<file path="src/rtl/geiger_count_packer.sv">
// ----------------------------------------------------------------------------
// geiger_count_packer
//
// Counts pulses from two Geiger tube discriminators over a fixed integration
// window and packs each window's result into a 48-bit record:
//     GEIGER_DATA = {SEQ[15:0], COUNT_A[15:0], COUNT_B[15:0]}
// SEQ increments on every record so that consecutive records always differ.
//
// Parameters
//   WINDOW_CYCLES   integration window length in CLK_1MHZ cycles (2..2^24)
//   DEADTIME_CYCLES per-channel dead time after an accepted pulse (0 = off)
//
// Ports
//   CLK_1MHZ     in   1  system clock
//   RESET        in   1  asynchronous, active-low reset
//   GEIGER_A     in   1  tube A discriminator pulse (asynchronous)
//   GEIGER_B     in   1  tube B discriminator pulse (asynchronous)
//   GEIGER_DATA  out 48  packed record, held between window closes
//   DATA_VALID   out  1  one-cycle strobe when a new record is presented
// ----------------------------------------------------------------------------
module geiger_count_packer #(
    parameter int unsigned WINDOW_CYCLES   = 1000000,
    parameter int unsigned DEADTIME_CYCLES = 50
) (
    input  logic        CLK_1MHZ,
    input  logic        RESET,
    input  logic        GEIGER_A,
    input  logic        GEIGER_B,
    output logic [47:0] GEIGER_DATA,
    output logic        DATA_VALID
);

    localparam int WIN_W = $clog2(WINDOW_CYCLES);
    localparam logic [WIN_W-1:0] WIN_LAST = WIN_W'(WINDOW_CYCLES - 1);

    // A dead time of 0 or 1 cycle never blocks a following edge (edges are
    // at least one cycle apart), so the counter degenerates to a constant 0.
    localparam int DEAD_W = (DEADTIME_CYCLES > 1) ? $clog2(DEADTIME_CYCLES) : 1;
    localparam logic [DEAD_W-1:0] DEAD_LOAD =
        (DEADTIME_CYCLES > 1) ? DEAD_W'(DEADTIME_CYCLES - 1) : '0;

    // Channel 0 is tube A, channel 1 is tube B.
    logic [1:0] geiger_in;
    logic [1:0] accept;

    assign geiger_in = {GEIGER_B, GEIGER_A};

    // ------------------------------------------------------------------------
    // Per-channel conditioning: 2-flop synchronizer, registered rising-edge
    // detect, and dead-time filter. An edge sampled at clock edge t is seen
    // in edge_reg after t+2 and therefore counted at t+3.
    // ------------------------------------------------------------------------
    genvar gi;
    generate
        for (gi = 0; gi < 2; gi++) begin : g_chan
            logic              sync1_reg;
            logic              sync2_reg;
            logic              prev_reg;
            logic              edge_reg;
            logic [DEAD_W-1:0] dead_reg;
            logic              accept_now;

            assign accept_now = edge_reg && (dead_reg == '0);
            assign accept[gi] = accept_now;

            always_ff @(posedge CLK_1MHZ or negedge RESET) begin
                if (!RESET) begin
                    sync1_reg <= 1'b0;
                    sync2_reg <= 1'b0;
                    prev_reg  <= 1'b0;
                    edge_reg  <= 1'b0;
                    dead_reg  <= '0;
                end else begin
                    sync1_reg <= geiger_in[gi];
                    sync2_reg <= sync1_reg;
                    prev_reg  <= sync2_reg;
                    edge_reg  <= sync2_reg & ~prev_reg;
                    // Dead time deliberately ignores window boundaries.
                    if (accept_now) begin
                        dead_reg <= DEAD_LOAD;
                    end else if (dead_reg != '0) begin
                        dead_reg <= dead_reg - 1'b1;
                    end
                end
            end
        end
    endgenerate

    // ------------------------------------------------------------------------
    // Accumulators, window counter and record register
    // ------------------------------------------------------------------------
    logic [1:0][15:0] acc_reg;
    logic [1:0][15:0] acc_next;
    logic [WIN_W-1:0] win_cnt_reg;
    logic [15:0]      seq_reg;
    logic [47:0]      data_reg;
    logic             valid_reg;
    logic             window_close;

    assign window_close = (win_cnt_reg == WIN_LAST);

    // Saturating increment; includes an edge accepted on the close cycle so
    // that it lands in the closing record rather than the next window.
    always_comb begin
        acc_next = acc_reg;
        for (int i = 0; i < 2; i++) begin
            if (accept[i] && (acc_reg[i] != 16'hFFFF)) begin
                acc_next[i] = acc_reg[i] + 16'd1;
            end
        end
    end

    always_ff @(posedge CLK_1MHZ or negedge RESET) begin
        if (!RESET) begin
            acc_reg     <= '0;
            win_cnt_reg <= '0;
            seq_reg     <= '0;
            data_reg    <= '0;
            valid_reg   <= 1'b0;
        end else begin
            if (window_close) begin
                win_cnt_reg <= '0;
                seq_reg     <= seq_reg + 16'd1;
                data_reg    <= {seq_reg + 16'd1, acc_next[0], acc_next[1]};
                acc_reg     <= '0;
                valid_reg   <= 1'b1;
            end else begin
                win_cnt_reg <= win_cnt_reg + 1'b1;
                acc_reg     <= acc_next;
                valid_reg   <= 1'b0;
            end
        end
    end

    assign GEIGER_DATA = data_reg;
    assign DATA_VALID  = valid_reg;

endmodule

</file>
<file path="config.mk">
export PLATFORM = asap7
export DESIGN_NAME = geiger_count_packer
export DESIGN_NICKNAME = d
export VERILOG_FILES = /design/src/rtl/geiger_count_packer.sv
export SDC_FILE = /design/constraint.sdc
export NUM_CORES = 1
export LEC_CHECK = 0
export ABC_CLOCK_PERIOD_IN_PS = 240
export BUFFER_PORTS_ARGS = -buffer_cell BUFx4_ASAP7_75t_R
export CORE_AREA = 2.5 2.5 19.1 19.3
export CORNER = BC
export DETAILED_ROUTE_END_ITERATION = 8
export DIE_AREA = 0 0 21.6 21.8
export PLACE_DENSITY = 0.48
export SLEW_MARGIN = 5
export SYNTH_ARGS = -nofsm -noshare
export SYNTH_HDL_FRONTEND = slang
export SYNTH_SLANG_ARGS = --single-unit
</file>
<file path="constraint.sdc">
# times in ps, capacitances in fF
create_clock -name CLK_1MHZ -period 240 [get_ports CLK_1MHZ]
set_input_delay 36 -clock CLK_1MHZ [delete_from_list [all_inputs] [get_ports CLK_1MHZ]]
set_output_delay 36 -clock CLK_1MHZ [all_outputs]
set_load 1 [all_outputs]
</file>
<file path="asap7_excerpts/config.mk">
# Some lines of asap7/config.mk
# The design's config.mk overrides what is set with ?=.
export DONT_USE_CELLS          = *x1p*_ASAP7* *xp*_ASAP7*
export DONT_USE_CELLS          += SDF* ICG*
export PLACE_DENSITY ?= 0.60
export MIN_ROUTING_LAYER       ?= M2
export MIN_CLK_ROUTING_LAYER   ?= M4
export MAX_ROUTING_LAYER       ?= M7
</file>
<file path="asap7_excerpts/tech.lef">
# Some lines of asap7/lef/asap7_tech_1x_201209.lef
LAYER M1
  TYPE ROUTING ;
  DIRECTION VERTICAL ;
  PITCH 0.036 ;
  WIDTH 0.018 ;
END M1
LAYER M2
  TYPE ROUTING ;
  DIRECTION HORIZONTAL ;
  WIDTH 0.018 ;
  PITCH 0.045 0.036 ;
END M2
LAYER M3
  TYPE ROUTING ;
  DIRECTION VERTICAL ;
  PITCH 0.036 ;
  WIDTH 0.018 ;
END M3
LAYER M4
  TYPE ROUTING ;
  DIRECTION HORIZONTAL ;
  PITCH 0.048 ;
  WIDTH 0.024 ;
END M4
LAYER M5
  TYPE ROUTING ;
  DIRECTION VERTICAL ;
  PITCH 0.048 ;
  WIDTH 0.024 ;
END M5
LAYER M6
  TYPE ROUTING ;
  DIRECTION HORIZONTAL ;
  PITCH 0.064 ;
  WIDTH 0.032 ;
END M6
LAYER M7
  TYPE ROUTING ;
  DIRECTION VERTICAL ;
  PITCH 0.064 ;
  WIDTH 0.032 ;
  TYPE ROUTING ;
  DIRECTION VERTICAL ;
END M7
# Some lines of asap7/lef/asap7sc7p5t_28_R_1x_220121a.lef
SITE asap7sc7p5t
  CLASS CORE ;
  SIZE 0.054 BY 0.270 ;
END asap7sc7p5t
</file>
<file path="asap7_excerpts/setRC.tcl">
# Some lines of asap7/setRC.tcl
# kohm/um and fF/um, for estimates until the routed wires are extracted.
set_layer_rc -layer M2 -resistance 4.62311E-02 -capacitance 1.84542E-01
set_layer_rc -layer M3 -resistance 3.63251E-02 -capacitance 1.53955E-01
set_layer_rc -layer M4 -resistance 2.03083E-02 -capacitance 1.89434E-01
set_layer_rc -layer M5 -resistance 1.93005E-02 -capacitance 1.71593E-01
set_layer_rc -layer M6 -resistance 1.18619E-02 -capacitance 1.76146E-01
set_layer_rc -layer M7 -resistance 1.25311E-02 -capacitance 1.47030E-01
set_wire_rc -signal -resistance 3.23151E-02 -capacitance 1.73323E-01
set_wire_rc -clock -resistance 5.13971E-02 -capacitance 1.44549E-01
</file>
<file path="asap7_excerpts/cells.lib">
/* Parts of the Liberty data used for synthesis and timing (excerpt, values as in the source). It
   holds, for a selection of cell families, the type with the most total area after synthesis of run
   1. Some cells of the worst setup path after synthesis of run 1 are included. Some of that path's
   arcs have their delay table, in full. Where several tables fit an arc's edges, the slowest sets
   its delay; tables that set no delay on this path are left out. Further tables are examples, with
   their first few index points only. Units and nominal conditions, the same in each file, are given
   once. Other cells, attributes and tables are omitted. */
/* asap7/lib/NLDM/asap7sc7p5t_INVBUF_RVT_FF_nldm_220122.lib.gz */
library (asap7sc7p5t_INVBUF_RVT_FF_nldm_211120) {
  delay_model : table_lookup;
  capacitive_load_unit (1,ff);
  leakage_power_unit : "1pW";
  time_unit : "1ps";
  voltage_unit : "1V";
  nom_temperature : 0;
  nom_voltage : 0.77;
  operating_conditions (PVT_0P77V_0C) {
    process : 1;
    temperature : 0;
    voltage : 0.77;
  }
  lu_table_template (delay_template_7x7_x1) {
    variable_1 : input_net_transition;
    variable_2 : total_output_net_capacitance;
  }
  cell (BUFx6f_ASAP7_75t_R) {
    area : 0.1458;
    pin (Y) {
      direction : output;
      function : "A";
      timing () {
        related_pin : "A";
        timing_sense : positive_unate;
        timing_type : combinational;
        cell_fall (delay_template_7x7_x1) {
          index_1 ("5, 10, 20, 40, 80, 160, 320");
          index_2 ("2.88, 5.76, 11.52, 23.04, 46.08, 92.16, 184.32");
          values ( \
            "11.6621, 13.293, 16.0337, 20.8956, 30.1405, 48.369, 84.7359", \
            "13.3651, 14.9841, 17.745, 22.5971, 31.841, 50.0699, 86.4332", \
            "16.4406, 18.0847, 20.795, 25.6444, 34.9128, 53.1437, 89.5148", \
            "20.8547, 22.59, 25.426, 30.38, 39.6808, 57.9089, 94.2168", \
            "27.0463, 28.9333, 31.9833, 37.1106, 46.4456, 64.7215, 101.006", \
            "35.7222, 37.8226, 41.1084, 46.4533, 55.8543, 74.0139, 110.301", \
            "48.2373, 50.5824, 54.2681, 60.1279, 69.7688, 87.9994, 124.265" \
          );
        }
      }
    }
    pin (A) {
      direction : input;
      capacitance : 1.33316;
    }
  }
  cell (INVx1_ASAP7_75t_R) {
    area : 0.04374;
    leakage_power () {
      value : 32.6162;
    }
    pin (Y) {
      direction : output;
      function : "!A";
    }
    pin (A) {
      direction : input;
      capacitance : 0.683716;
    }
  }
}
/* asap7/lib/NLDM/asap7sc7p5t_OA_RVT_FF_nldm_211120.lib.gz */
library (asap7sc7p5t_OA_RVT_FF_nldm_211120) {
  lu_table_template (delay_template_7x7_x1) {
    variable_1 : input_net_transition;
    variable_2 : total_output_net_capacitance;
  }
  cell (OA22x2_ASAP7_75t_R) {
    area : 0.1458;
    pin (Y) {
      direction : output;
      function : "(A1 * B1) + (A1 * B2) + (A2 * B1) + (A2 * B2)";
      timing () {
        related_pin : "B1";
        timing_sense : positive_unate;
        timing_type : combinational;
        when : "(A1 * !A2 * !B2)";
        cell_rise (delay_template_7x7_x1) {
          index_1 ("5, 10, 20, 40, 80, 160, 320");
          index_2 ("1.44, 2.88, 5.76, 11.52, 23.04, 46.08, 92.16");
          values ( \
            "16.8608, 19.4098, 23.8008, 31.7477, 47.0563, 77.4054, 137.966", \
            "17.8633, 20.4267, 24.8035, 32.7521, 48.0689, 78.4126, 138.974", \
            "19.8307, 22.3707, 26.731, 34.6811, 49.9886, 80.3362, 140.895", \
            "22.8545, 25.4623, 29.9362, 37.8866, 53.2325, 83.5702, 144.135", \
            "27.2043, 29.8854, 34.3853, 42.4588, 57.8235, 88.1941, 148.771", \
            "32.6927, 35.5331, 40.1448, 48.3596, 63.6548, 94.0844, 154.712", \
            "39.1794, 42.4261, 47.3934, 55.7042, 71.2705, 101.596, 162.205" \
          );
        }
      }
    }
    pin (A1) {
      direction : input;
      capacitance : 0.610814;
    }
    pin (A2) {
      direction : input;
      capacitance : 0.649591;
    }
    pin (B1) {
      direction : input;
      capacitance : 0.563203;
    }
    pin (B2) {
      direction : input;
      capacitance : 0.618206;
    }
  }
}
/* asap7/lib/NLDM/asap7sc7p5t_SIMPLE_RVT_FF_nldm_211120.lib.gz */
library (asap7sc7p5t_SIMPLE_RVT_FF_nldm_250407) {
  lu_table_template (delay_template_7x7) {
    variable_1 : input_net_transition;
    variable_2 : total_output_net_capacitance;
  }
  cell (AND2x2_ASAP7_75t_R) {
    area : 0.08748;
    cell_leakage_power : 91.3895;
    leakage_power () {
      value : 91.3895;
    }
    pin (Y) {
      direction : output;
      function : "(A * B)";
    }
    pin (A) {
      direction : input;
      capacitance : 0.565527;
    }
    pin (B) {
      direction : input;
      capacitance : 0.577011;
    }
  }
  cell (OR3x1_ASAP7_75t_R) {
    area : 0.08748;
    cell_leakage_power : 72.8067;
    leakage_power () {
      value : 72.8067;
    }
    pin (Y) {
      direction : output;
      function : "(A) + (B) + (C)";
    }
    pin (A) {
      direction : input;
      capacitance : 0.653695;
    }
    pin (B) {
      direction : input;
      capacitance : 0.613187;
    }
    pin (C) {
      direction : input;
      capacitance : 0.646268;
    }
  }
  cell (XNOR2x2_ASAP7_75t_R) {
    area : 0.16038;
    cell_leakage_power : 154.365;
    leakage_power () {
      value : 154.365;
    }
    pin (Y) {
      direction : output;
      function : "(A * B) + (!A * !B)";
    }
    pin (A) {
      direction : input;
      capacitance : 1.08224;
    }
    pin (B) {
      direction : input;
      capacitance : 1.01434;
    }
  }
  cell (XOR2x2_ASAP7_75t_R) {
    area : 0.16038;
    pin (Y) {
      direction : output;
      function : "(A * !B) + (!A * B)";
      timing () {
        related_pin : "B";
        timing_sense : non_unate;
        timing_type : combinational;
        cell_rise (delay_template_7x7) {
          index_1 ("5, 10, 20, 40, 80, 160, 320");
          index_2 ("1.44, 2.88, 5.76, 11.52, 23.04, 46.08, 92.16");
          values ( \
            "23.7563, 26.3745, 30.8549, 38.8895, 54.2573, 84.6917, 145.422", \
            "25.3921, 28.0178, 32.4869, 40.5247, 55.8974, 86.3347, 147.082", \
            "28.3523, 30.9757, 35.4471, 43.4804, 58.8523, 89.293, 150.045", \
            "32.7811, 35.3928, 39.8584, 47.8967, 63.2699, 93.7107, 154.458", \
            "39.2371, 41.8523, 46.3264, 54.3679, 69.7531, 100.177, 160.907", \
            "48.7828, 51.403, 55.8866, 63.9474, 79.327, 109.777, 170.522", \
            "63.5591, 66.2051, 70.6985, 78.7952, 94.2042, 124.651, 185.44" \
          );
        }
      }
    }
    pin (A) {
      direction : input;
      capacitance : 0.995826;
    }
    pin (B) {
      direction : input;
      capacitance : 1.08174;
    }
  }
}
/* asap7/lib/NLDM/asap7sc7p5t_SEQ_RVT_FF_nldm_220123.lib */
library (asap7sc7p5t_SEQ_RVT_FF_nldm_220123) {
  power_lut_template (passive_power_template_7x1) {
    variable_1 : input_transition_time;
  }
  cell (DFFASRHQNx1_ASAP7_75t_R) {
    area : 0.37908;
    leakage_power () {
      value : 190.671;
    }
    pin (QN) {
      direction : output;
      function : "IQN";
    }
    pin (CLK) {
      direction : input;
      capacitance : 0.503152;
      internal_power () {
        when : "(!D * !RESETN * !SETN * !QN)";
        rise_power (passive_power_template_7x1) {
          index_1 ("5, 10");
          values ( \
            "0.3345, 0.32966" \
          );
        }
      }
    }
    pin (D) {
      direction : input;
      capacitance : 0.623429;
    }
    pin (RESETN) {
      direction : input;
      capacitance : 0.802909;
    }
    pin (SETN) {
      direction : input;
      capacitance : 1.16446;
    }
    ff (IQN,IQNN) {
      clear : "!SETN";
      clocked_on : "CLK";
      next_state : "!D";
      preset : "!RESETN";
    }
  }
}
</file>
* Word-level counts from Yosys, hierarchy flattened
Index checks and enable logic that the tools add are counted.
** Word-level totals
- Flip-flop bits (word level) :: 137
- ROM bits :: 0
- Memories :: 0
- Output and inout bits :: 49
- Bits in latches :: 0
- RAM bits :: 0
** Cells by class
- Bitwise gates (word level) :: 4
- Magnitude comparators :: 0
- Add/subtract/negate cells :: 6
- Shifts and indexed selects :: 0
- Reductions and logical operators :: 10
- Multiplexer cells :: 9
- Equality and inequality tests :: 3
- Multiply operators :: 0
- Divide/modulo/power cells :: 0
** Operators by type and width (count)
- adder 16 x 1 -> 16 bit, second input constant :: 3
- 2-to-1 mux 16 bit :: 2
- 2-to-1 mux 32 bit :: 1
- != test 16 bit, second input constant :: 2
- 2-to-1 mux 6 bit :: 4
- adder 20 x 1 -> 20 bit, second input constant :: 1
- == test 20 bit, second input constant :: 1
- 2-to-1 mux 20 bit :: 1
- zero test 6 bit :: 2
- nonzero test 6 bit :: 2
- subtractor 6 x 1 -> 6 bit, second input constant :: 2
- logical AND 1 bit :: 4
- nonzero test 2 bit :: 2
- AND 1 bit :: 2
- NOT 1 bit :: 2
- 2-to-1 mux 1 bit :: 1

* Longest topological paths before layout
Gate-level depths: netlist of run 1.
- Depth in word-level cells :: 5
- Gate-level depth with buffers :: 10
- Gate-level depth less buffers :: 7

* Worst setup path after synthesis of run 1
Ideal clock, no wire load.
- Kind :: flip-flop to flip-flop
- Start point :: register acc_reg[0] (netlist name)
- End point :: register data_reg[26] (netlist: GEIGER_DATA[26])
- Slack :: 0.1 ps
- Arrival time :: 225.3 ps
- Data required time :: 225.3 ps
- Cell stages (with the launch flop) :: 7
- Path buffers :: 1
- Setup time :: 14.7 ps
- Path through :: DFFASRHQNx1 > OR5x1 > OR5x1 > BUFx6f > OR4x1 > XOR2x2 > OA22x2
** Between the ends
- Word-level cells in the longest chain between the ends :: 3
- Elaborated cells between the ends (all ways) :: 4
- Those cells by class :: add/sub (1); eq/ne (1); mux (1); reduce/logical (1)
** RTL lines
- start, declared :: RTL line 92 : logic [1:0][15:0] acc_reg;
- start signal, assigned :: RTL line 129 : acc_reg <= acc_next;
- branches (longest 2 deep; another with adder 16 x 1 -> 16 bit)
- 2-to-1 mux 16 bit (*) :: RTL line 107 : if (accept[i] && (acc_reg[i] != 16'hFFFF)) begin
- end signal, assigned :: RTL line 124 : data_reg <= {seq_reg + 16'd1, acc_next[0], acc_next[1]};
- end, declared :: RTL line 96 : logic [47:0] data_reg;
Mark *: on every way between the ends.
A chain may end at the register's enable or synchronous reset.

* Final worst setup path of run 1
- Start point :: register acc_reg[1] (netlist name)
- End point :: register data_reg[20] (netlist: GEIGER_DATA[20])
The elaborated chain is that of the path after synthesis.

* Use of the excerpt's cells after synthesis of run 1
** Cells by type
- DFFASRHQNx1 :: count 121, area of all instances 45.869 sq um
- AND2x2 :: count 46, area of all instances 4.024 sq um
- XNOR2x2 :: count 25, area of all instances 4.010 sq um
- INVx1 :: count 87, area of all instances 3.805 sq um
- OR3x1 :: count 29, area of all instances 2.537 sq um
- XOR2x2 :: count 12, area of all instances 1.925 sq um
- OA22x2 :: count 11, area of all instances 1.604 sq um
- BUFx6f :: count 3, area of all instances 0.437 sq um
- types not in the excerpt (26) :: count 210, area of all instances 22.424 sq um
- all cells :: count 544, area of all instances 86.634 sq um

* Worst setup path after synthesis of run 1, arc by arc
Ideal clock, no wire load.
** Start of the path
- Kind :: flip-flop to flip-flop
- Clock arrival at the launching flip-flop :: 0.0 ps
** Arcs
- DFFASRHQNx1 :: timing arc CLK->QN, edges rise->fall, input transition 0.0 ps, output load 4.71 fF, cell delay 51.3 ps, arrival at the output 51.3 ps
- OR5x1 :: timing arc E->Y, edges fall->fall, input transition 35.5 ps, output load 2.96 fF, cell delay 44.2 ps, arrival at the output 95.5 ps
- OR5x1 :: timing arc E->Y, edges fall->fall, input transition 23.1 ps, output load 3.16 fF, cell delay 43.3 ps, arrival at the output 138.9 ps
- BUFx6f :: timing arc A->Y, edges fall->fall, input transition 24.1 ps, output load 5.79 fF, cell delay 19.0 ps, arrival at the output 157.9 ps
- OR4x1 :: timing arc B->Y, edges fall->fall, input transition 8.9 ps, output load 1.08 fF, cell delay 25.9 ps, arrival at the output 183.8 ps
- XOR2x2 :: timing arc B->Y, edges fall->rise, input transition 12.1 ps, output load 1.14 fF, cell delay 25.5 ps, arrival at the output 209.2 ps
- OA22x2 :: timing arc B1->Y, edges rise->rise, input transition 8.2 ps, output load 0.62 fF, cell delay 16.1 ps, arrival at the output 225.3 ps
** At the end point
- Arrival time :: 225.3 ps
- Data required time :: 225.3 ps
- Slack :: 0.1 ps

==> impl_results.md, run 1 <==
* Pre-antenna DRT Iters at 4
* Setup crit end: GEIGER_DATA[20]$_DFFE_PN0P_
* Dominant cell by count in the synthesized netlist: DFFASRHQNx1
* WP data arrival at 282 ps
* GRT overflow at 0
* Worst-Skew Late Latency at between 60 and 70 ps
* Unrepaired setup endpoints after global routing: no
* Root buf cell: BUFx4
* Worst IR Drop VDD at 6.38 mV
* FF-to-FF setup slack at about 3.8 ps
* Max-Cap Viols at 0
* Final hold violations at 0
* Least-Margin Pin Slew at 120 ps
* Yosys warns at 1
* DR WL M4 at 97 µm
* Wl on M2 at around 770 µm
* First-pass GRT wire length at approximately 2.8 mm
* CTS tree: done
* Post-DP HPWL at between 1 and 1.5 mm
* Final Skew at 4.25 ps
* Ys flop type: DFFASRHQNx1
* Vias in the first global route at about 5,300
* Pwr Total at ~1800 µW
* Vias/cell at 6.31
* GP Congestion at about 0.52
* WS Path Type: flip-flop to flip-flop
* Synthesized cell area at ~87 µm²
* Avg Inst Size Synth at 0.159 µm²
* Final hold slack at between 10 and 15 ps
* Largest net degree at the start of global routing at between 40 and 50
* Setup crit start kind: flip-flop
* DR top layer: M5
* Critical R2R Launch: acc_reg[1]$_DFF_PN0_
* DR vias at 5,649
* F_max at roughly 4.2 GHz
* Clock Tree Buf Depth at 2
* Required time worst endpoint at around 290 ps
* Sink Count at around 120
* Number of synthesized register bits at 121
* Mean routed wirelength per cell at ~1.9 µm
* R2r worst-path depth at 6
* Total Routed Length at between 1.5 and 2 mm
* Sequential fraction of the synthesis area at between 50% and 60%
* Final setup fails at 0
* Nature of the critical path endpoint: flip-flop
* Gr usage total at 4.55%
* Slew HR at a little over three fifths
* Drt first-iter violations at ~100
* Synth cell types at 34
* IO Count at between 50 and 60
* Layout area overhead at 24.8%
* M3 wire len at 851 µm
* Leak at roughly 0.056 µW
* Final #Nets at approximately 760
* FP Rows at 61
* Core area at 272 µm²
* H-tree lvl count at 4
* Ys async rst share at between 90% and 100%
* Antenna cells at 0
* Die width at 21.6 µm
* Initial Utilization at about a third
* Synth cell count leaders: 121 x DFFASRHQNx1, 87 x INVx1, 46 x AND2x2
* Post-route ant nets at 0
* Fin crit share at 98.4%
* Status: finished, final reports clean
* Tmin final at 236 ps
* Critical path fanouts, max at 7
* CP Launch Point: acc_reg[1]$_DFF_PN0_
* Die outline height at approximately 22 µm
* Setup TNS at 0 ps
* Port bufs at between 50 and 60
* Synth area leader: DFFASRHQNx1
* Cells after synthesis at ~540
* Drc violations at 0
* Min-Delay Path Class: primary input to asynchronous set/reset pin
* Clk slew on worst S/H paths at around 11 ps
* Die area at ~470 µm²
* Pwr Density at about 16,000 nW/µm²
* CTS Buf Count at 17
* Share of cells above drive strength 1 at 35.6%
* FF-to-FF End: GEIGER_DATA[20]$_DFFE_PN0P_
* Final Max Slew Viols at 0
* Top-area cell type share of the netlist area at a little over half
* Ranking of synthesized cells by area: DFFASRHQNx1 53%, AND2x2 4.6%, XNOR2x2 4.6%, INVx1 4.4%, OR3x1 2.9%
power by group:
| group | switching [µW] | internal, µW | total [µW] | leakage (µW) |
|---|---|---|---|---|
| clock network | 332 | 527 | 859 | 0.00467 |
| registers | 53.0 | 552 | 605 | 0.0125 |
| logic | 152 | 154 | 307 | 0.0390 |
| total | 537 | 1230 | 1770 | 0.0561 |
repair_timing:
action,CTS,global route
hold endpoints to repair,40,0
endpoints found under the setup margin,0,43
hold buffers,9,0
gates resized for setup,0,4
setup buffers,0,4
layer usage:
metal  vias to the layer above  track usage [%]
M3                         203             8.99
M5                           0             1.04
M7                           -                0
M6                           0                0
M2                        3290             10.8
M1                        2109                -
M4                          47             1.39
cell usage in the layout (no fill, tap or decap), types with 2 or more instances in the layout:
master,count
DFFASRHQNx1,121
TIEHIx1,121
INVx1,87
BUFx4,53
AND2x2,46
OR3x1,29
BUFx3,27
XNOR2x2,25
AO21x1,22
OR2x2,19
OAI21x1,18
OA21x2,18
NOR2x1,16
BUFx10,16
OR4x1,15
OA211x2,12
XOR2x2,12
NAND2x1,11
AND3x1,11
OA22x2,11
BUFx2,11
OR5x1,8
INVx3,7
AOI21x1,7
AND5x1,6
NOR3x1,6
AND4x1,6
NAND3x1,5
XNOR2x1,5
AOI211x1,3
AO31x2,3
BUFx12,3
INVx5,3
BUFx4f,2
BUFx6f,2
how the worst min path moves through the flow:
stage                                     to  slack (ps)  cells past startpoint                     startpoint
6_report          GEIGER_DATA[7]$_DFFE_PN0P_          12                      3                          RESET
5_1_grt        g_chan[1].sync1_reg$_DFF_PN0_          11                      4                       GEIGER_B
4_1_cts           GEIGER_DATA[7]$_DFFE_PN0P_          10                      3                          RESET
3_5_place_dp   g_chan[0].sync2_reg$_DFF_PN0_          31                      1  g_chan[0].sync1_reg$_DFF_PN0_
3_3_place_gp   g_chan[0].sync2_reg$_DFF_PN0_          31                      1  g_chan[0].sync1_reg$_DFF_PN0_
2_1_floorplan           DATA_VALID$_DFF_PN0_          19                      0                          RESET
worst max-delay path: stages, from the launching register on:
cell and delay [ps]:
DFFASRHQNx1 44, OR5x1 44, OR5x2 50, BUFx3 21, OA211x2 23, XNOR2x2 22, AO21x2 15
stage by stage:
stage               instance area (µm²)  utilization (%)  cells  setup WS (ps)
floorplan                          91.9                -    664         0.0638
global placement                    102             37.4    850           4.96
detailed placement                  102             37.4    850           3.02
CTS                                 108             39.6    891           1.28
global route                        108             39.7    895          0.853
finish                              108             39.7    895           3.78
cell families after synthesis:
kind of cell	share of synthesized area (%)
and+or+nand+nor	20.0
buffers and inverters	6.04
AOI/OAI and AO/OA	13.1
xor gates and xnor gates	7.86
DFF	52.9
other	0.0505
final cells by class:
class | count | area [µm²]
flip-flops and latches | 121 | 45.9
tie cells | 121 | 5.29
fillers | 1332 | 164
well taps | 122 | 3.56
inverters | 88 | 3.88
repair buffers | 92 | 8.85
clock inverters | 9 | 0.744
multi-input cells | 319 | 35.5
clock buffers | 23 | 4.39
(Power assumes the default switching activity.)
==> run 2, diff against run 1 <==
--- a/config.mk
+++ b/config.mk
@@ -5,7 +5,7 @@
 export SDC_FILE = /design/constraint.sdc
 export NUM_CORES = 1
 export LEC_CHECK = 0
-export ABC_CLOCK_PERIOD_IN_PS = 240
+export ABC_CLOCK_PERIOD_IN_PS = 211
 export BUFFER_PORTS_ARGS = -buffer_cell BUFx4_ASAP7_75t_R
 export CORE_AREA = 2.5 2.5 19.1 19.3
 export CORNER = BC
==> constraint.sdc (replaced) <==
# times in ps, capacitances in fF
create_clock -name CLK_1MHZ -period 211 [get_ports CLK_1MHZ]
set_input_delay 31.65 -clock CLK_1MHZ [delete_from_list [all_inputs] [get_ports CLK_1MHZ]]
set_output_delay 31.65 -clock CLK_1MHZ [all_outputs]
set_load 1 [all_outputs]
==> impl_results.md, run 2 (synthesized netlist as in run 1, its figures left out) <==
* Post-DP HPWL at approximately 1.3 mm
* Port bufs at 52
* Die area at about 470 µm²
* Critical R2R Launch: acc_reg[1]$_DFF_PN0_
* H-tree lvl count at 4
* Final setup fails at 38
* Largest net degree at the start of global routing at 44
* Commonest non-fill, non-tap cells in the layout: 121 x DFFASRHQNx1, 121 x TIEHIx1, 87 x INVx1
* Post-Layout Cell Count at about 950
* First-pass GRT wire length at about 3 mm
* Filler cell count at 1,357
* R2r worst-path depth at 5
* Layout area overhead at 30.9%
* Unrepaired setup endpoints after global routing: yes
* Nature of the critical path endpoint: flip-flop
* Final Skew at 5.03 ps
* Tmin final at roughly 220 ps
* Worst setup margin at -10.6 ps
* CP max-delay cell: OR5x2
* Least-Margin Pin Slew at just over 90 ps
* WS Path Type: flip-flop to flip-flop
* Root buf cell: BUFx4
* Logic pwr share at 19.5%
* Vias/cell at 6.19
* Leak at 0.0641 µW
* Sink Count at between 100 and 150
* Clk network pwr share at 48.7%
* Post-route ant nets at 0
* Failing checks: negative setup slack
* Core area at about 270 µm²
* Vias in the first global route at between 5,000 and 6,000
* Antenna cells at 0
* Mean routed wirelength per cell at 1.98 µm
* Setup crit start kind: flip-flop
* FP Rows at 61
* FF-to-FF setup slack at -11 ps
* FF/Latch Area at around 46 µm²
* Pre-antenna DRT Iters at 4
* GP Congestion at between 0.5 and 0.6
* Clock Tree Buf Depth at 2
* CP Launch Point: acc_reg[1]$_DFF_PN0_
* Final hold violations at 0
* Worst IR Drop VDD at roughly 6 mV
* GRT overflow at 0
* Switching share of power at 28.5%
* Flop pwr share at 31.8%
* Placed cell count at about 890
* CTS tree: done
* Pre-CTS setup slack at -20.5 ps
* Min-Delay Path Class: primary input to flip-flop
* Setup crit end: GEIGER_DATA[30]$_DFFE_PN0P_
* Total Routed Length at 1.87 mm
* Int Power at around 1500 µW
* Drt first-iter violations at approximately 130
* Slew HR at a little under three quarters
* CTS Buf Count at 17
* Worst-Skew Late Latency at approximately 62 ps
* Initial Utilization at approximately a third
* Max-Cap Viols at 0
* IO Count at 53
* Final #Nets at between 800 and 900
* Crit-path max cell delay at 45 ps
* Die outline height at between 20 and 25 µm
* Die width at between 20 and 25 µm
* Required time worst endpoint at roughly 260 ps
* WP data arrival at roughly 270 ps
* Pwr Density at ~19,000 nW/µm²
* Critical path cell sequence: OR5x1, OR5x2, OR4x1, XOR2x2, OA22x2
* F_max at between 4 and 5 GHz
* Area of the multi-input gates at about 36 µm²
* Final Max Slew Viols at 0
* DR vias at ~5,900
* Drc violations at 0
* Status: complete, but fails checks
* Clk slew on worst S/H paths at 12 ps
* Fin crit share at 105%
* Gr usage total at 4.87%
* Critical path fanouts, max at 8
* Sw Pwr at ~600 µW
* FF-to-FF End: GEIGER_DATA[30]$_DFFE_PN0P_
* Share of cells above drive strength 1 at 40.1%
==> run 2: cell types whose count changed in the layout (fill, tap and decap cells not counted), sizes merged <==
cell	before	now
BUF	115	168
INV	97	93
OR3	30	31
==> run 2: area by class of cell <==
cell class / count / area share (%)
Sequential cell: 121 / 40.5
Timing Repair inverter: 1 / 0.0514
Tie cell: 121 / 4.67
Timing Repair Buffer: 141 / 11.9
Inverter: 88 / 3.43
Clock buffer: 27 / 4.49
Clock inverter: 4 / 0.283
Tap cell: 122 / 3.14
Multi-Input combinational cell: 320 / 31.6
==> run 2: critical path: cells and delay by family (launching register included) <==
kind / cells / cell delay [ps]
AO/OA/AOI/OAI: 1 / 16
XOR/XNOR: 1 / 27
flip-flops: 1 / 43
AND/OR/NAND/NOR: 3 / 118
==> run 2: how the worst min path moves through the flow <==
| stage | start | endpoint | slack [ps] | cells past startpoint |
|---|---|---|---|---|
| CTS | RESET | win_cnt_reg[12]$_DFF_PN0_ | 2 | 3 |
| global route | GEIGER_A | g_chan[0].sync1_reg$_DFF_PN0_ | 7 | 4 |
| detailed placement | g_chan[0].sync1_reg$_DFF_PN0_ | g_chan[0].sync2_reg$_DFF_PN0_ | 32 | 1 |
| floorplan | RESET | DATA_VALID$_DFF_PN0_ | 15 | 0 |
| finish | GEIGER_B | g_chan[1].sync1_reg$_DFF_PN0_ | 9 | 4 |
| global placement | g_chan[0].sync1_reg$_DFF_PN0_ | g_chan[0].sync2_reg$_DFF_PN0_ | 32 | 1 |
==> run 2: power by group through the flow <==
stage                     combinational [µW]  clock (µW)  sequential [µW]
after floorplan                          254           0              710
after global placement                   393           0              684
after detailed placement                 399           0              684
after CTS                                412        1040              670
after global routing                     433        1070              673
final                                    411        1030              670
==> run 2: what timing repair did <==
| action | 4_1_cts | 5_1_grt |
|---|---|---|
| pin swaps | 13 | 12 |
| endpoints found under the setup margin | 56 | 59 |
| setup buffers | 7 | 3 |
| hold endpoints to repair | 27 | 1 |
| hold buffers | 8 | 1 |
| resized for setup | 6 | 4 |
| cloned | 2 | 0 |
==> run 2: through the flow <==
step	util, %	setup TNS (ps)	hold WS [ps]	instance area [µm²]	power [µW]
6_report	41.7	-150	9.47	113	2110
5_1_grt	41.7	-364	6.97	113	2180
2_1_floorplan	-	-420	14.7	92.3	964
3_3_place_gp	38.9	-446	31.5	106	1080
4_1_cts	41.5	-95.9	2.27	113	2130
3_5_place_dp	38.9	-551	31.9	106	1080
==> run 2: per-layer routing <==
layer | up-vias | track usage, % | wire length (µm)
M1 | 2215 | - | -
M2 | 3370 | 11.4 | 803
M3 | 229 | 9.66 | 913
M4 | 36 | 1.66 | 126
M5 | 0 | 0.967 | 24
M6 | 0 | 0 | 0
M7 | - | 0 | 0
==> run 3, diff against run 2 <==
--- a/config.mk
+++ b/config.mk
@@ -11,7 +11,6 @@
 export CORNER = BC
 export DETAILED_ROUTE_END_ITERATION = 8
 export DIE_AREA = 0 0 21.6 21.8
-export PLACE_DENSITY = 0.48
 export SLEW_MARGIN = 5
 export SYNTH_ARGS = -nofsm -noshare
 export SYNTH_HDL_FRONTEND = slang
==> impl_results.md, run 3 (synthesized netlist as in run 1, its figures left out) <==
* Root buf cell: BUFx4
* CP max-delay cell: DFFASRHQNx1
* GP Congestion at between 0.5 and 0.6
* Fin crit share at 103%
* Vias in the first global route at ~5,400
* Vias/cell at approximately 6.1
* IO Count at 53
* Nature of the critical path endpoint: flip-flop
* Pwr Density at roughly 18,000 nW/µm²
* H-tree lvl count at 4
* Post-DP HPWL at roughly 1.2 mm
* DR WL M4 at between 100 and 150 µm
* Pre-CTS setup slack at -15.1 ps
* Leak at between 0.06 and 0.07 µW
* Least-Margin Pin Slew at 99.8 ps
* Post-route ant nets at 0
* Critical path cell sequence: OR5x1, OR3x1, OR3x2, BUFx3, OR3x1, XNOR2x2
* Pre-antenna DRT Iters at 2
* Crit-path max cell delay at about 42 ps
* WS Path Type: flip-flop to flip-flop
* DR vias at about 5,800
* F_max at 4.59 GHz
* CTS tree: done
* Final #Nets at 814
* Sink Count at 121
* Port bufs at 52
* Unrepaired setup endpoints after global routing: yes
* Antenna cells at 0
* WP data arrival at approximately 260 ps
* DR top layer: M5
* Most used cell, CP: OR3x1
* Die area at roughly 470 µm²
* Min-Delay Path Class: primary input to asynchronous set/reset pin
* Core area at 272 µm²
* Worst setup margin at -6.71 ps
* GRT overflow at 0
* Worst IR Drop VDD at ~7.9 mV
* Setup crit start kind: flip-flop
* Commonest non-fill, non-tap cells in the layout: 121 x DFFASRHQNx1, 121 x TIEHIx1, 87 x INVx1
* Initial Utilization at about a third
* FF-to-FF setup slack at -7 ps
* Post-route cell area at ~110 µm²
* Share of cells above drive strength 1 at ~40%
* Status: complete, but fails checks
* Slew HR at between 60 and 70%
* Drt first-iter violations at between 100 and 150
* Wl on M2 at roughly 730 µm
* Filler cell count at approximately 1,400
* CTS Buf Count at 17
* Max-Cap Viols at 0
* Final Skew at ~4.2 ps
* Setup TNS at -71.9 ps
* Worst-Skew Late Latency at ~63 ps
* Clk slew on worst S/H paths at between 10 and 15 ps
* Final Max Slew Viols at 0
* Die outline height at 21.8 µm
* Required time worst endpoint at around 260 ps
* Final setup fails at 23
* Critical R2R Launch: win_cnt_reg[4]$_DFF_PN0_
* Layout area overhead at 32.1%
* Post-DP Area at roughly 110 µm²
* Gr usage total at roughly 4.6%
* FP Rows at 61
* Critical path fanouts, max at 8
* Mean routed wirelength per cell at around 1.9 µm
* Drc violations at 0
* Tmin final at around 220 ps
* Total Routed Length at between 1.5 and 2 mm
* Failing checks: negative setup slack
* Clock Tree Buf Depth at 2
* First-pass GRT wire length at approximately 2.8 mm
* M3 wire len at around 900 µm
* CP Launch Point: win_cnt_reg[4]$_DFF_PN0_
* Die width at approximately 22 µm
* Final hold violations at 0
* Largest net degree at the start of global routing at 48
==> run 3: cell count changes in the layout (fill, tap and decap cells not counted), moves of 2 or more <==
cell     change
AND5x1       -3
AND5x2       +3
BUFx12f      +2
BUFx3       -12
BUFx4f       +4
BUFx6f       +6
BUFx8        -4
INVx5        +4
==> run 3: path summary, 6_finish.rpt <==
check / to / cells past startpoint
setup reg to reg: seq_reg[2]$_DFFE_PN0P_ / 6
max in group asynchronous: GEIGER_DATA[10]$_DFFE_PN0P_ / 4
hold reg to reg: g_chan[1].sync2_reg$_DFF_PN0_ / 1
setup / recovery: seq_reg[2]$_DFFE_PN0P_ / 6
min in group CLK_1MHZ: g_chan[1].sync1_reg$_DFF_PN0_ / 4
hold / removal: GEIGER_DATA[24]$_DFFE_PN0P_ / 3
==> run 3: stage by stage <==
stage / hold WS [ps] / cells / power, µW / util (%)
after floorplan: 14.7 / 664 / 964 / -
after global placement: 31.4 / 884 / 1070 / 38.7
after detailed placement: 31.8 / 884 / 1080 / 38.7
after CTS: 7.22 / 936 / 2080 / 41.4
after global routing: 6.22 / 945 / 2140 / 42.1
final: 9.11 / 945 / 2070 / 42.1
==> run 3: report_power, final <==
group | switching [µW] | internal, µW | total, µW
logic | 198 | 206 | 404
clock network | 388 | 604 | 993
registers | 43.9 | 628 | 672
total | 630 | 1440 | 2070
==> run 3: worst max-delay path, delay by kind of cell, from the launching register on <==
kind                   cells  cell delay (ps)
AND/OR/NAND/NOR            4              119
flip-flops                 1               42
XOR/XNOR                   1               21
buffers and inverters      1               18
==> run 3: repair_timing <==
| item | 4_1_cts | 5_1_grt |
|---|---|---|
| setup endpoints to repair | 52 | 54 |
| cloned | 2 | 4 |
| setup buffers | 9 | 5 |
| pin swaps | 17 | 18 |
| hold endpoints to repair | 47 | 0 |
| hold buffers | 9 | 0 |
| resized for setup | 7 | 19 |
==> run 3: routing by layer <==
metal | up-vias | track usage, %
M1 | 2212 | -
M2 | 3310 | 10.5
M3 | 228 | 9.23
M4 | 46 | 1.77
M5 | 0 | 1.12
M6 | 0 | 0
M7 | - | 0
==> run 3: area by class of cell <==
| type | count | area [µm²] | share of cell area [%] |
|---|---|---|---|
| clock buffer | 24 | 4.46 | 3.90 |
| clock inverter | 8 | 0.714 | 0.624 |
| inverter | 88 | 3.89 | 3.40 |
| multi-input combinational | 320 | 36.5 | 31.9 |
| sequential | 121 | 45.9 | 40.1 |
| tap | 122 | 3.56 | 3.11 |
| tie | 121 | 5.29 | 4.62 |
| timing repair buffer | 140 | 14.1 | 12.3 |
| timing repair inverter | 1 | 0.102 | 0.0891 |
